## config.mk

```make
export PLATFORM = asap7
export DESIGN_NAME = duty_bcd_encoder_flat
export DESIGN_NICKNAME = d
export VERILOG_FILES = /design/src/rtl/duty_bcd_encoder_if.sv /design/src/rtl/duty_bcd_encoder.sv /design/src/flat_wrapper.sv
export SDC_FILE = /design/constraint.sdc
export NUM_CORES = 1
export LEC_CHECK = 0
export BUFFER_PORTS_ARGS = -buffer_cell BUFx2_ASAP7_75t_R
export CAP_MARGIN = 5
export CORE_UTILIZATION = 50
export CORNER = BC
export DETAILED_ROUTE_END_ITERATION = 16
export PLACE_DENSITY = 0.71
export SKIP_CTS_REPAIR_TIMING = 1
export SLEW_MARGIN = 10
export SYNTH_ARGS = -nofsm -noshare
export SYNTH_HDL_FRONTEND = slang
export SYNTH_SLANG_ARGS = --single-unit
```

## constraint.sdc

```tcl
# times in ps, capacitances in fF
create_clock -name clk -period 161 [get_ports clk]
set_input_delay 32.2 -clock clk [delete_from_list [all_inputs] [get_ports clk]]
set_output_delay 32.2 -clock clk [all_outputs]
set_load 1 [all_outputs]
```

## src/rtl/duty_bcd_encoder_if.sv

```systemverilog
// rtl/duty_bcd_encoder_if.sv - start/bin request and bcd/valid/busy response bundle
interface duty_bcd_encoder_if #(
  parameter int W      = 8,
  parameter int DIGITS = 3
);
  logic                  start;
  logic [W-1:0]          bin;
  logic [4*DIGITS-1:0]   bcd;
  logic                  valid;
  logic                  busy;

  modport master (output start, bin, input bcd, valid, busy);
  modport slave  (input start, bin, output bcd, valid, busy);
endinterface

```

## src/rtl/duty_bcd_encoder.sv

```systemverilog
// rtl/duty_bcd_encoder.sv - serial double-dabble binary-to-packed-BCD converter
// One input bit per clock; bcd/valid/busy are all registered.
module duty_bcd_encoder #(
  parameter int W      = 8,
  parameter int DIGITS = 3
) (
  input logic               clk,
  input logic               rst,
  duty_bcd_encoder_if.slave bus
);
  localparam int BW = 4 * DIGITS;
  localparam int CW = $clog2(W + 1);

  typedef enum logic {IDLE, SHIFT} state_t;

  state_t         state, state_nx;
  logic [W-1:0]   shreg, shreg_nx;
  logic [BW-1:0]  scratch, scratch_nx;
  logic [BW-1:0]  corrected, shifted;
  logic [BW-1:0]  bcd_q, bcd_nx;
  logic [CW-1:0]  cnt, cnt_nx;
  logic           valid_q, valid_nx;
  logic           busy_q, busy_nx;

  // Add-3 is applied per nibble independently; no carry crosses a digit.
  always_comb begin
    corrected = scratch;
    for (int i = 0; i < DIGITS; i++) begin
      if (scratch[4*i +: 4] >= 4'd5)
        corrected[4*i +: 4] = scratch[4*i +: 4] + 4'd3;
    end
    shifted = {corrected[BW-2:0], shreg[W-1]};
  end

  always_comb begin
    state_nx   = state;
    shreg_nx   = shreg;
    scratch_nx = scratch;
    cnt_nx     = cnt;
    bcd_nx     = bcd_q;
    valid_nx   = 1'b0;
    busy_nx    = busy_q;
    case (state)
      IDLE: begin
        if (bus.start) begin
          shreg_nx   = bus.bin;
          scratch_nx = '0;
          cnt_nx     = CW'(W);
          busy_nx    = 1'b1;
          state_nx   = SHIFT;
        end
      end
      SHIFT: begin
        shreg_nx   = {shreg[W-2:0], 1'b0};
        scratch_nx = shifted;
        cnt_nx     = cnt - CW'(1);
        if (cnt == CW'(1)) begin
          bcd_nx   = shifted;
          valid_nx = 1'b1;
          busy_nx  = 1'b0;
          state_nx = IDLE;
        end
      end
    endcase
  end

  always_ff @(posedge clk or posedge rst) begin
    if (rst) begin
      state   <= IDLE;
      shreg   <= '0;
      scratch <= '0;
      cnt     <= '0;
      bcd_q   <= '0;
      valid_q <= 1'b0;
      busy_q  <= 1'b0;
    end else begin
      state   <= state_nx;
      shreg   <= shreg_nx;
      scratch <= scratch_nx;
      cnt     <= cnt_nx;
      bcd_q   <= bcd_nx;
      valid_q <= valid_nx;
      busy_q  <= busy_nx;
    end
  end

  assign bus.bcd   = bcd_q;
  assign bus.valid = valid_q;
  assign bus.busy  = busy_q;
endmodule

```

## src/flat_wrapper.sv

```systemverilog
// flat-port wrapper written by rule: the top's interface ports become plain ports
module duty_bcd_encoder_flat 
#(
  parameter int W      = 8,
  parameter int DIGITS = 3
)
  (clk, rst, bus_start, bus_bin, bus_bcd, bus_valid, bus_busy);
  duty_bcd_encoder_if #(.W(W), .DIGITS(DIGITS)) bus_i ();
  input logic clk;
  input logic rst;
  input wire logic [$bits(bus_i.start)-1:0] bus_start;
  input wire logic [$bits(bus_i.bin)-1:0] bus_bin;
  output wire logic [$bits(bus_i.bcd)-1:0] bus_bcd;
  output wire logic [$bits(bus_i.valid)-1:0] bus_valid;
  output wire logic [$bits(bus_i.busy)-1:0] bus_busy;
  assign bus_i.start = bus_start;
  assign bus_i.bin = bus_bin;
  assign bus_bcd = bus_i.bcd;
  assign bus_valid = bus_i.valid;
  assign bus_busy = bus_i.busy;
  duty_bcd_encoder #(.W(W), .DIGITS(DIGITS)) u_core (.clk(clk), .rst(rst), .bus(bus_i));
endmodule
```

==> impl_metrics.py, run 1 <==
metrics = {
    "sta": {
        "fin_skew_ps": 2.86,
        "fmax_mhz": 6280,
        "finalSetupViolCount": 0,
        "worst_pin_slew_ps": 90.9,
        "max_slew_margin_pct": 71.6,
        "min_period_ps": 159,
        "rsz0062_at_grt": "true",
        "fin_crit_sh_pct": 98.9,
        "finalHoldViolCount": 0,
        "drv_slew": 0,
    },
    "route": {
        "route.m3.wl_um": 230,
        "routedWlPerCell_um": 1.43,
        "first_pass_iters": 4,
        "drt-m2-wl_um": 186,
        "drtIter0Drc": 29,
        "drc_errors": 0,
        "via_count": 1967,
        "wl_um": 476,
        "wl_m4_um": 45,
        "ant_nets": 0,
        "via_per_inst": 5.92,
    },
    "die": {
        "fp.coreArea_um2": 55.1,
        "rows": 27,
        "die-area_um2": 92.9,
        "die-width_um": 9.64,
        "ios": 25,
        "start_util_pct": 52.9,
        "die-height_um": 9.64,
    },
    "cts": {
        "tritoncts": "built",
        "path_clk_slew_ps": 25,
        "htreeDepth": 2,
        "clk_latency_ps": 38,
        "clkSinkCount": 39,
        "clockBufferDepth": 2,
        "root_buffer": "BUFx2",
        "cts_buffers": 5,
    },
    "power_and_ir_drop": {
        "p_comb_share_pct": 51.7,
        "p_sw_mw": 0.720,
        "vdd_ir_drop_max_mv": 8.70,
        "p_int_mw": 1.21,
        "power.total_mw": 1.93,
        "seqPwrFrac_pct": 40.0,
        "switching_share_pct": 37.3,
        "leakage_nw": 16.8,
        "clock_power_share_pct": 8.3,
        "power-per-cell-area_nw_per_um2": 54400,
    },
    "logic_synthesis": {
        "synth_warnings": 1,
        "synthCells": 202,
        "synthMostInstantiatedCell": "DFFASRHQNx1",
        "synth_top_flop_cell": "DFFASRHQNx1",
        "synth_top_area_share_pct": 50.7,
        "yosysSeqAreaShare_pct": 50.7,
        "yosys.area.top_type": "DFFASRHQNx1",
        "synth.area.top_cells": "DFFASRHQNx1, NAND2x1, AO21x1, OA21x2, OA211x2",
        "synth_cell_types": 21,
        "synthTopCellsByCount": "DFFASRHQNx1, INVx1, NAND2x1, AO21x1, OA21x2",
        "syn_avg_cell_area_um2": 0.144,
        "synthArstFlopShare_pct": 100,
        "ys_ff_latch": 39,
        "syn-cell-area_um2": 29.2,
    },
    "grt": {
        "grt_pass1_vias": 1907,
        "grt_pass1_wl_um": 817,
        "track_usage_pct": 7.06,
        "grt_start_max_net_pins": 40,
        "gr-total-overflow": 0,
    },
    "setup_path": {
        "crit_path_cell_trace": "INVx1, OR5x1, BUFx6f, NAND2x1, OA21x2",
        "start_kind": "flip-flop",
        "crit_type": "reg2reg",
        "r2r_start": "u_core.cnt[2]",
        "cp.arrival_ps": 185,
        "startpoint": "u_core.cnt[2]",
        "critical-path-top-delay-family": "simple AND/OR/NAND/NOR gates",
        "cp_num_buf_inv": 2,
        "endpoint_kind": "flip-flop",
        "cp.required_ps": 187,
        "cpPeakStageDelay_ps": 45,
        "crit_slowest_cell": "DFFASRHQNx1",
        "worst-path-max-fanout": 18,
    },
    "layout": {
        "area_growth_pct": 21.6,
        "layout.nets": 290,
        "drive_gt1_share_pct": 31.7,
        "final_area_um2": 35.5,
        "diodes": 0,
        "fin_cells": 332,
        "fillerInstances": 328,
    },
    "placement": {
        "portBuffers": 24,
        "routabilityCongestion": 0.526,
        "place_hpwl_um": 341,
        "place_inst": 324,
        "placed_area_um2": 34.9,
    },
    "run": {
        "cap_violations": 0,
    },
    "worst_hold_path": {
        "worstHoldStart": "bus_bin[0]",
        "hold_path.class": "in2reg",
    },
    "outcome": {
        "status": "completed",
    },
}
-- power groups by stage --
stage | combinational [mW] | sequential (mW) | clock [mW]
global route | 1.05 | 0.785 | 0.171
detailed placement | 0.992 | 0.785 | 0
global placement | 0.984 | 0.784 | 0
floorplan | 0.797 | 0.776 | 0
CTS | 0.995 | 0.773 | 0.163
finish | 0.997 | 0.773 | 0.160
-- final timing paths --
path	end	slack, ps	cells after the start
max	u_core.bus.bcd[2]	2	5
min	u_core.shreg[0]	10	2
max reg2reg	u_core.bus.bcd[2]	2	5
min reg2reg	u_core.shreg[5]	39	1
max in group asynchronous	u_core.bus.bcd[3]	118	3
min in group asynchronous	u_core.scratch[10]	18	3
-- metrics by stage --
stage	hold slack, ps	TNS (ps)	utilization [%]	worst slack (ps)
2_1_floorplan	37.2	0	-	6.68
3_3_place_gp	37.9	0	63.3	7.81
3_5_place_dp	38.3	0	63.3	7.28
4_1_cts	9.83	0	64.1	3.59
5_1_grt	7.75	-3.74	64.4	-1.27
6_report	10.4	0	64.4	1.73
-- worst reg2reg max path, stage by stage, from the launching register on --
cell and delay (ps):
DFFASRHQNx1 45, INVx1 9, OR5x1 39, BUFx6f 22, NAND2x1 15, OA21x2 16
-- logic make-up (layout without fill, tap and decap cells) --
family | Yosys count | in the layout | synth area share, %
other | 1 | 39 | 0.150
xor gates and xnor gates | 2 | 2 | 1.10
and+or+nand+nor | 50 | 50 | 15.1
buffers and inverters | 42 | 80 | 8.30
DFF | 39 | 39 | 50.7
AOI/OAI and AO/OA | 68 | 68 | 24.7
-- state kept, by name, summed over array words and instances, names as in the netlist --
| signal | count |
|---|---|
| u_core.shreg | 8 |
| u_core.bus.busy | 1 |
| u_core.cnt | 4 |
| u_core.bus.bcd | 12 |
| u_core.scratch | 12 |
| u_core.state | 1 |
| u_core.bus.valid | 1 |
-- per-layer routing --
layer | GRT usage [%] | share of wire (%)
M2 | 15.2 | 39
M3 | 14.0 | 48
M4 | 3.08 | 9.5
M5 | 2.46 | 2.7
M6 | 0 | 0
M7 | 0 | 0
-- cell usage in the layout (no fill, tap or decap) --
cell,instances
DFFASRHQNx1,39
TIEHIx1,39
BUFx2,30
INVx1,29
NAND2x1,25
AO21x1,19
BUFx3,16
OA21x2,15
OAI21x1,11
OA211x2,11
AOI21x1,9
AND3x1,8
OR3x1,7
AND2x2,7
BUFx6f,4
OAI22x1,2
XOR2x2,2
OR2x2,1
OR5x1,1
INVx2,1
AO21x2,1
NOR2x1,1
-- area by class of cell --
class	instances	area (µm²)	area share [%]
clock buffers	6	0.437	1.23
inverters	30	1.33	3.74
well taps	54	1.57	4.44
tie cells	39	1.71	4.81
multi-input cells	120	11.9	33.6
flip-flops and latches	39	14.8	41.7
repair buffers	44	3.73	10.5
Power figures use the tool's default switching activity.
==> run 2, diff against run 1 <==
ABC_AREA = 1   (was unset)
==> impl_metrics.py, run 2 <==
metrics = {
    "sta": {
        "min_period_ps": 161,
        "worst_slack_ps": 0.128,
        "finalSetupViolCount": 0,
        "fin_skew_ps": 4.49,
        "worst_pin_slew_ps": 88.7,
        "rsz0062_at_grt": "true",
        "fmax_mhz": 6220,
        "finalHoldViolCount": 0,
        "drv_slew": 0,
        "fin_crit_sh_pct": 99.9,
        "max_slew_margin_pct": 72.3,
    },
    "setup_path": {
        "crit_type": "reg2reg",
        "worst-path-max-fanout": 16,
        "r2r_end": "u_core.bus.bcd[6]",
        "cp.required_ps": 186,
        "endpoint_kind": "flip-flop",
        "endpoint": "u_core.bus.bcd[6]",
        "r2r_start": "u_core.state",
        "cp.arrival_ps": 186,
        "rrSetupSlack_ps": 0.1,
        "start_kind": "flip-flop",
        "reg2regPathDepth": 6,
        "startpoint": "u_core.state",
    },
    "logic_synthesis": {
        "synth_comb_area_leader": "compound AO/OA/AOI/OAI gates",
        "synthMostInstantiatedCell": "INVx1",
        "synth-xor-area-share_pct": 2.69,
        "synthSimpleGateAreaFrac_pct": 16.6,
        "yosys.area.top_type": "DFFASRHQNx1",
        "ys_ff_latch": 39,
        "synth_top_area_share_pct": 49.5,
        "synth_compound_gate_area_share_pct": 21.5,
        "synthArstFlopShare_pct": 100,
        "synthTopCellsByCount": "INVx1, DFFASRHQNx1, NAND2x1, NOR2x1, AOI21x1",
        "synthAdderAreaFrac_pct": 0,
        "synth_warnings": 1,
        "syn_avg_cell_area_um2": 0.146,
        "synth.area.top_cells": "DFFASRHQNx1, AOI21x1, NAND2x1, OAI21x1, INVx1",
        "syn-cell-area_um2": 29.9,
        "yosysSeqAreaShare_pct": 49.5,
        "synth_cell_types": 26,
        "synth_top_flop_cell": "DFFASRHQNx1",
        "synthCells": 204,
    },
    "outcome": {
        "status": "completed",
    },
    "die": {
        "die-height_um": 9.73,
        "die-width_um": 9.73,
        "ios": 25,
        "die-area_um2": 94.6,
        "start_util_pct": 51.5,
        "rows": 28,
        "fp.coreArea_um2": 58.0,
    },
    "layout": {
        "diodes": 0,
        "final_common_cell": "INVx1",
        "drive_gt1_share_pct": 19.3,
        "fillerInstances": 318,
        "layout.nets": 284,
        "area_growth_pct": 19.8,
        "fin_cells": 330,
        "seqCellArea_um2": 14.8,
        "final_area_um2": 35.8,
        "fin_util_pct": 61.7,
        "multi_input_area_um2": 12.2,
        "mostFrequentLayoutCells": "INVx1, DFFASRHQNx1, TIEHIx1",
    },
    "placement": {
        "place_ws_ps": 10.3,
        "portBuffers": 24,
        "place_hpwl_um": 339,
        "placed_area_um2": 34.9,
        "routabilityCongestion": 0.498,
        "place_inst": 322,
    },
    "run": {
        "cap_violations": 0,
    },
    "cts": {
        "root_buffer": "BUFx2",
        "clk_latency_ps": 40,
        "clockBufferDepth": 2,
        "tritoncts": "built",
        "cts_buffers": 5,
        "clkSinkCount": 39,
        "path_clk_slew_ps": 28,
        "htreeDepth": 2,
    },
    "grt": {
        "grt_start_max_net_pins": 40,
        "track_usage_pct": 6.14,
        "grt_pass1_vias": 1759,
        "gr-total-overflow": 0,
        "grt_pass1_wl_um": 764,
    },
    "route": {
        "routedWlPerCell_um": 1.38,
        "ant_nets": 0,
        "via_per_inst": 5.62,
        "first_pass_iters": 4,
        "wl_um": 454,
        "drc_errors": 0,
        "via_count": 1854,
        "drtIter0Drc": 26,
    },
    "power_and_ir_drop": {
        "power.total_mw": 2.03,
        "vdd_ir_drop_max_mv": 10.1,
        "leakage_nw": 15.4,
        "power-per-cell-area_nw_per_um2": 56800,
    },
    "worst_hold_path": {
        "hold_path.class": "in2reg",
    },
}
[run 2: how the worst min path moves through the flow]
stage	end	startpoint	cells after the start	slack, ps
2_1_floorplan	u_core.shreg[0]	bus_bin[0]	1	36
5_1_grt	u_core.shreg[0]	bus_bin[0]	2	1
3_3_place_gp	u_core.bus.bcd[0]	u_core.bus.bcd[0]	1	39
4_1_cts	u_core.shreg[0]	bus_bin[0]	2	3
3_5_place_dp	u_core.bus.bcd[0]	u_core.bus.bcd[0]	1	38
6_report	u_core.shreg[0]	bus_bin[0]	2	4
[run 2: area by class of cell]
type / instances / area share, %
clock buffers: 7 / 2.16
clock inverters: 1 / 0.204
repair buffers: 32 / 7.34
multi-input cells: 111 / 34.0
tie cells: 39 / 4.77
flip-flops and latches: 39 / 41.3
inverters: 45 / 5.63
well taps: 56 / 4.57
[run 2: worst max-delay path, stage by stage (launching register included)]
cell	delay (ps)
DFFASRHQNx1	55
INVx3	17
NAND3x2	10
NOR2x2	11
BUFx6f	19
NOR2x1	14
AOI21x1	11
[run 2: where the power goes]
group / switching [mW] / internal [mW] / leakage [nW]
registers: 0.153 / 0.605 / 4.48
logic: 0.586 / 0.449 / 10.3
clock network: 0.122 / 0.115 / 0.647
[run 2: kinds of logic after synthesis]
logic type                after synthesis
xor gates and xnor gates                5
DFF                                    39
buffers and inverters                  53
and+or+nand+nor                        52
AOI/OAI and AO/OA                      54
other                                   1
[run 2: layer usage]
layer  GRT usage [%]  vias to the layer above  routed length (µm)
M1                 -                      731                   -
M2              13.9                     1029                 190
M3              11.7                       76                 215
M4              2.28                       18                  31
M5              2.15                        0                  16
M6                 0                        0                   0
M7                 0                        -                   0
[run 2: per-stage QoR]
step                      setup TNS [ps]  hold slack [ps]
after floorplan                        0             35.6
after global placement                 0             39.0
after detailed placement               0             38.2
after CTS                              0             2.98
after global routing               -4.24             1.34
final                                  0             4.40
==> run 3, diff against run 2 <==
CTS_BUF_LIST = BUFx4_ASAP7_75t_R BUFx8_ASAP7_75t_R   (was unset)
==> impl_metrics.py, run 3 (same netlist as run 2, synthesis figures left out) <==
metrics = {
    "layout": {
        "fin_cells": 330,
        "area_growth_pct": 19.7,
        "diodes": 0,
        "seqCellArea_um2": 14.8,
        "fillerInstances": 317,
        "mostFrequentLayoutCells": "INVx1, DFFASRHQNx1, TIEHIx1",
        "multi_input_area_um2": 12.2,
        "drive_gt1_share_pct": 19.3,
        "final_common_cell": "INVx1",
        "final_area_um2": 35.7,
        "layout.nets": 284,
    },
    "power_and_ir_drop": {
        "switching_share_pct": 42.5,
        "clock_power_share_pct": 11.4,
        "seqPwrFrac_pct": 37.5,
        "p_comb_share_pct": 51.1,
        "p_sw_mw": 0.860,
        "vdd_ir_drop_max_mv": 9.69,
        "power-per-cell-area_nw_per_um2": 56600,
        "leakage_nw": 15.4,
        "p_int_mw": 1.16,
    },
    "setup_path": {
        "crit_slowest_cell": "DFFASRHQNx1",
        "worst-path-max-fanout": 16,
        "start_kind": "flip-flop",
        "critical-path-top-delay-family": "flip-flops",
        "cpPeakStageDelay_ps": 52,
        "r2r_start": "u_core.state",
        "r2r_end": "u_core.bus.bcd[6]",
        "crit_path_cell_trace": "INVx3, NAND3x2, NOR2x2, BUFx6f, NOR2x1, AOI21x1",
        "cp_num_buf_inv": 2,
        "cp.required_ps": 190,
        "reg2regPathDepth": 6,
        "endpoint_kind": "flip-flop",
        "rrSetupSlack_ps": 4,
        "cp.arrival_ps": 186,
        "crit_type": "reg2reg",
    },
    "grt": {
        "grt_pass1_vias": 1767,
        "grt_pass1_wl_um": 772,
        "gr-total-overflow": 0,
        "grt_start_max_net_pins": 40,
        "track_usage_pct": 6.28,
    },
    "sta": {
        "worst_pin_slew_ps": 87.8,
        "fin_skew_ps": 3.20,
        "max_slew_margin_pct": 72.6,
        "worst_slack_ps": 3.67,
        "min_period_ps": 157,
        "fin_worst_hold_slack_ps": 1.86,
        "fin_crit_sh_pct": 97.7,
        "drv_slew": 0,
        "rsz0062_at_grt": "false",
        "finalHoldViolCount": 0,
        "fin_setup_tns_ps": 0,
        "fmax_mhz": 6360,
        "finalSetupViolCount": 0,
    },
    "worst_hold_path": {
        "worstHoldStart": "bus_bin[0]",
        "hold-path-endpoint": "u_core.shreg[0]",
        "hold_path_depth": 2,
        "hold_path.class": "in2reg",
    },
    "cts": {
        "clockBufferDepth": 2,
        "tritoncts": "built",
        "clkSinkCount": 39,
        "path_clk_slew_ps": 18,
        "root_buffer": "BUFx4",
        "htreeDepth": 2,
        "clk_latency_ps": 42,
        "cts_buffers": 5,
    },
    "placement": {
        "portBuffers": 24,
        "routabilityCongestion": 0.498,
        "placed_area_um2": 34.9,
        "place_hpwl_um": 339,
        "place_ws_ps": 10.3,
        "place_inst": 322,
    },
    "die": {
        "ios": 25,
        "rows": 28,
        "fp.coreArea_um2": 58.0,
        "die-height_um": 9.73,
        "die-width_um": 9.73,
        "die-area_um2": 94.6,
        "start_util_pct": 51.5,
    },
    "outcome": {
        "status": "completed",
    },
    "route": {
        "routedWlPerCell_um": 1.38,
        "first_pass_iters": 4,
        "via_count": 1851,
        "via_per_inst": 5.61,
        "ant_nets": 0,
        "wl_um": 455,
        "drc_errors": 0,
        "drtIter0Drc": 28,
    },
    "run": {
        "cap_violations": 0,
    },
}
run 3: how the worst max path moves through the flow:
stage | from | depth (start not counted) | endpoint | slack [ps]
after floorplan | u_core.state | 6 | u_core.bus.bcd[4] | 15
after global placement | u_core.state | 5 | u_core.cnt[2] | 12
after detailed placement | u_core.state | 6 | u_core.bus.bcd[6] | 10
after CTS | u_core.state | 6 | u_core.bus.bcd[6] | 7
after global routing | u_core.state | 6 | u_core.bus.bcd[6] | 0.9
final | u_core.state | 6 | u_core.bus.bcd[6] | 4
run 3: power by group through the flow:
| stage | sequential, mW | combinational, mW | clock (mW) |
|---|---|---|---|
| finish | 0.759 | 1.03 | 0.231 |
| global route | 0.771 | 1.09 | 0.245 |
| CTS | 0.761 | 1.04 | 0.235 |
| detailed placement | 0.770 | 1.04 | 0 |
| global placement | 0.770 | 1.03 | 0 |
| floorplan | 0.749 | 0.906 | 0 |
run 3: through the flow:
| step | util, % | total power [mW] |
|---|---|---|
| 2_1_floorplan | - | 1.66 |
| 3_3_place_gp | 60.2 | 1.80 |
| 3_5_place_dp | 60.2 | 1.81 |
| 4_1_cts | 61.6 | 2.04 |
| 5_1_grt | 61.6 | 2.11 |
| 6_report | 61.6 | 2.02 |
run 3: layer usage:
layer / vias up / wire [µm] / GRT usage [%] / share of wire (%)
M2: 1021 / 187 / 14.0 / 41
M5: 0 / 18 / 2.55 / 4.0
M4: 20 / 32 / 2.40 / 7.0
M1: 731 / - / - / -
M3: 79 / 217 / 11.9 / 48
M7: - / 0 / 0 / 0
M6: 0 / 0 / 0 / 0
run 3: area by class of cell:
type / instances / area share, %
tap: 56 / 4.57
sequential: 39 / 41.4
timing repair buffer: 32 / 7.34
multi-input combinational: 111 / 34.0
inverter: 45 / 5.63
clock buffer: 6 / 1.92
tie: 39 / 4.77
clock inverter: 2 / 0.367
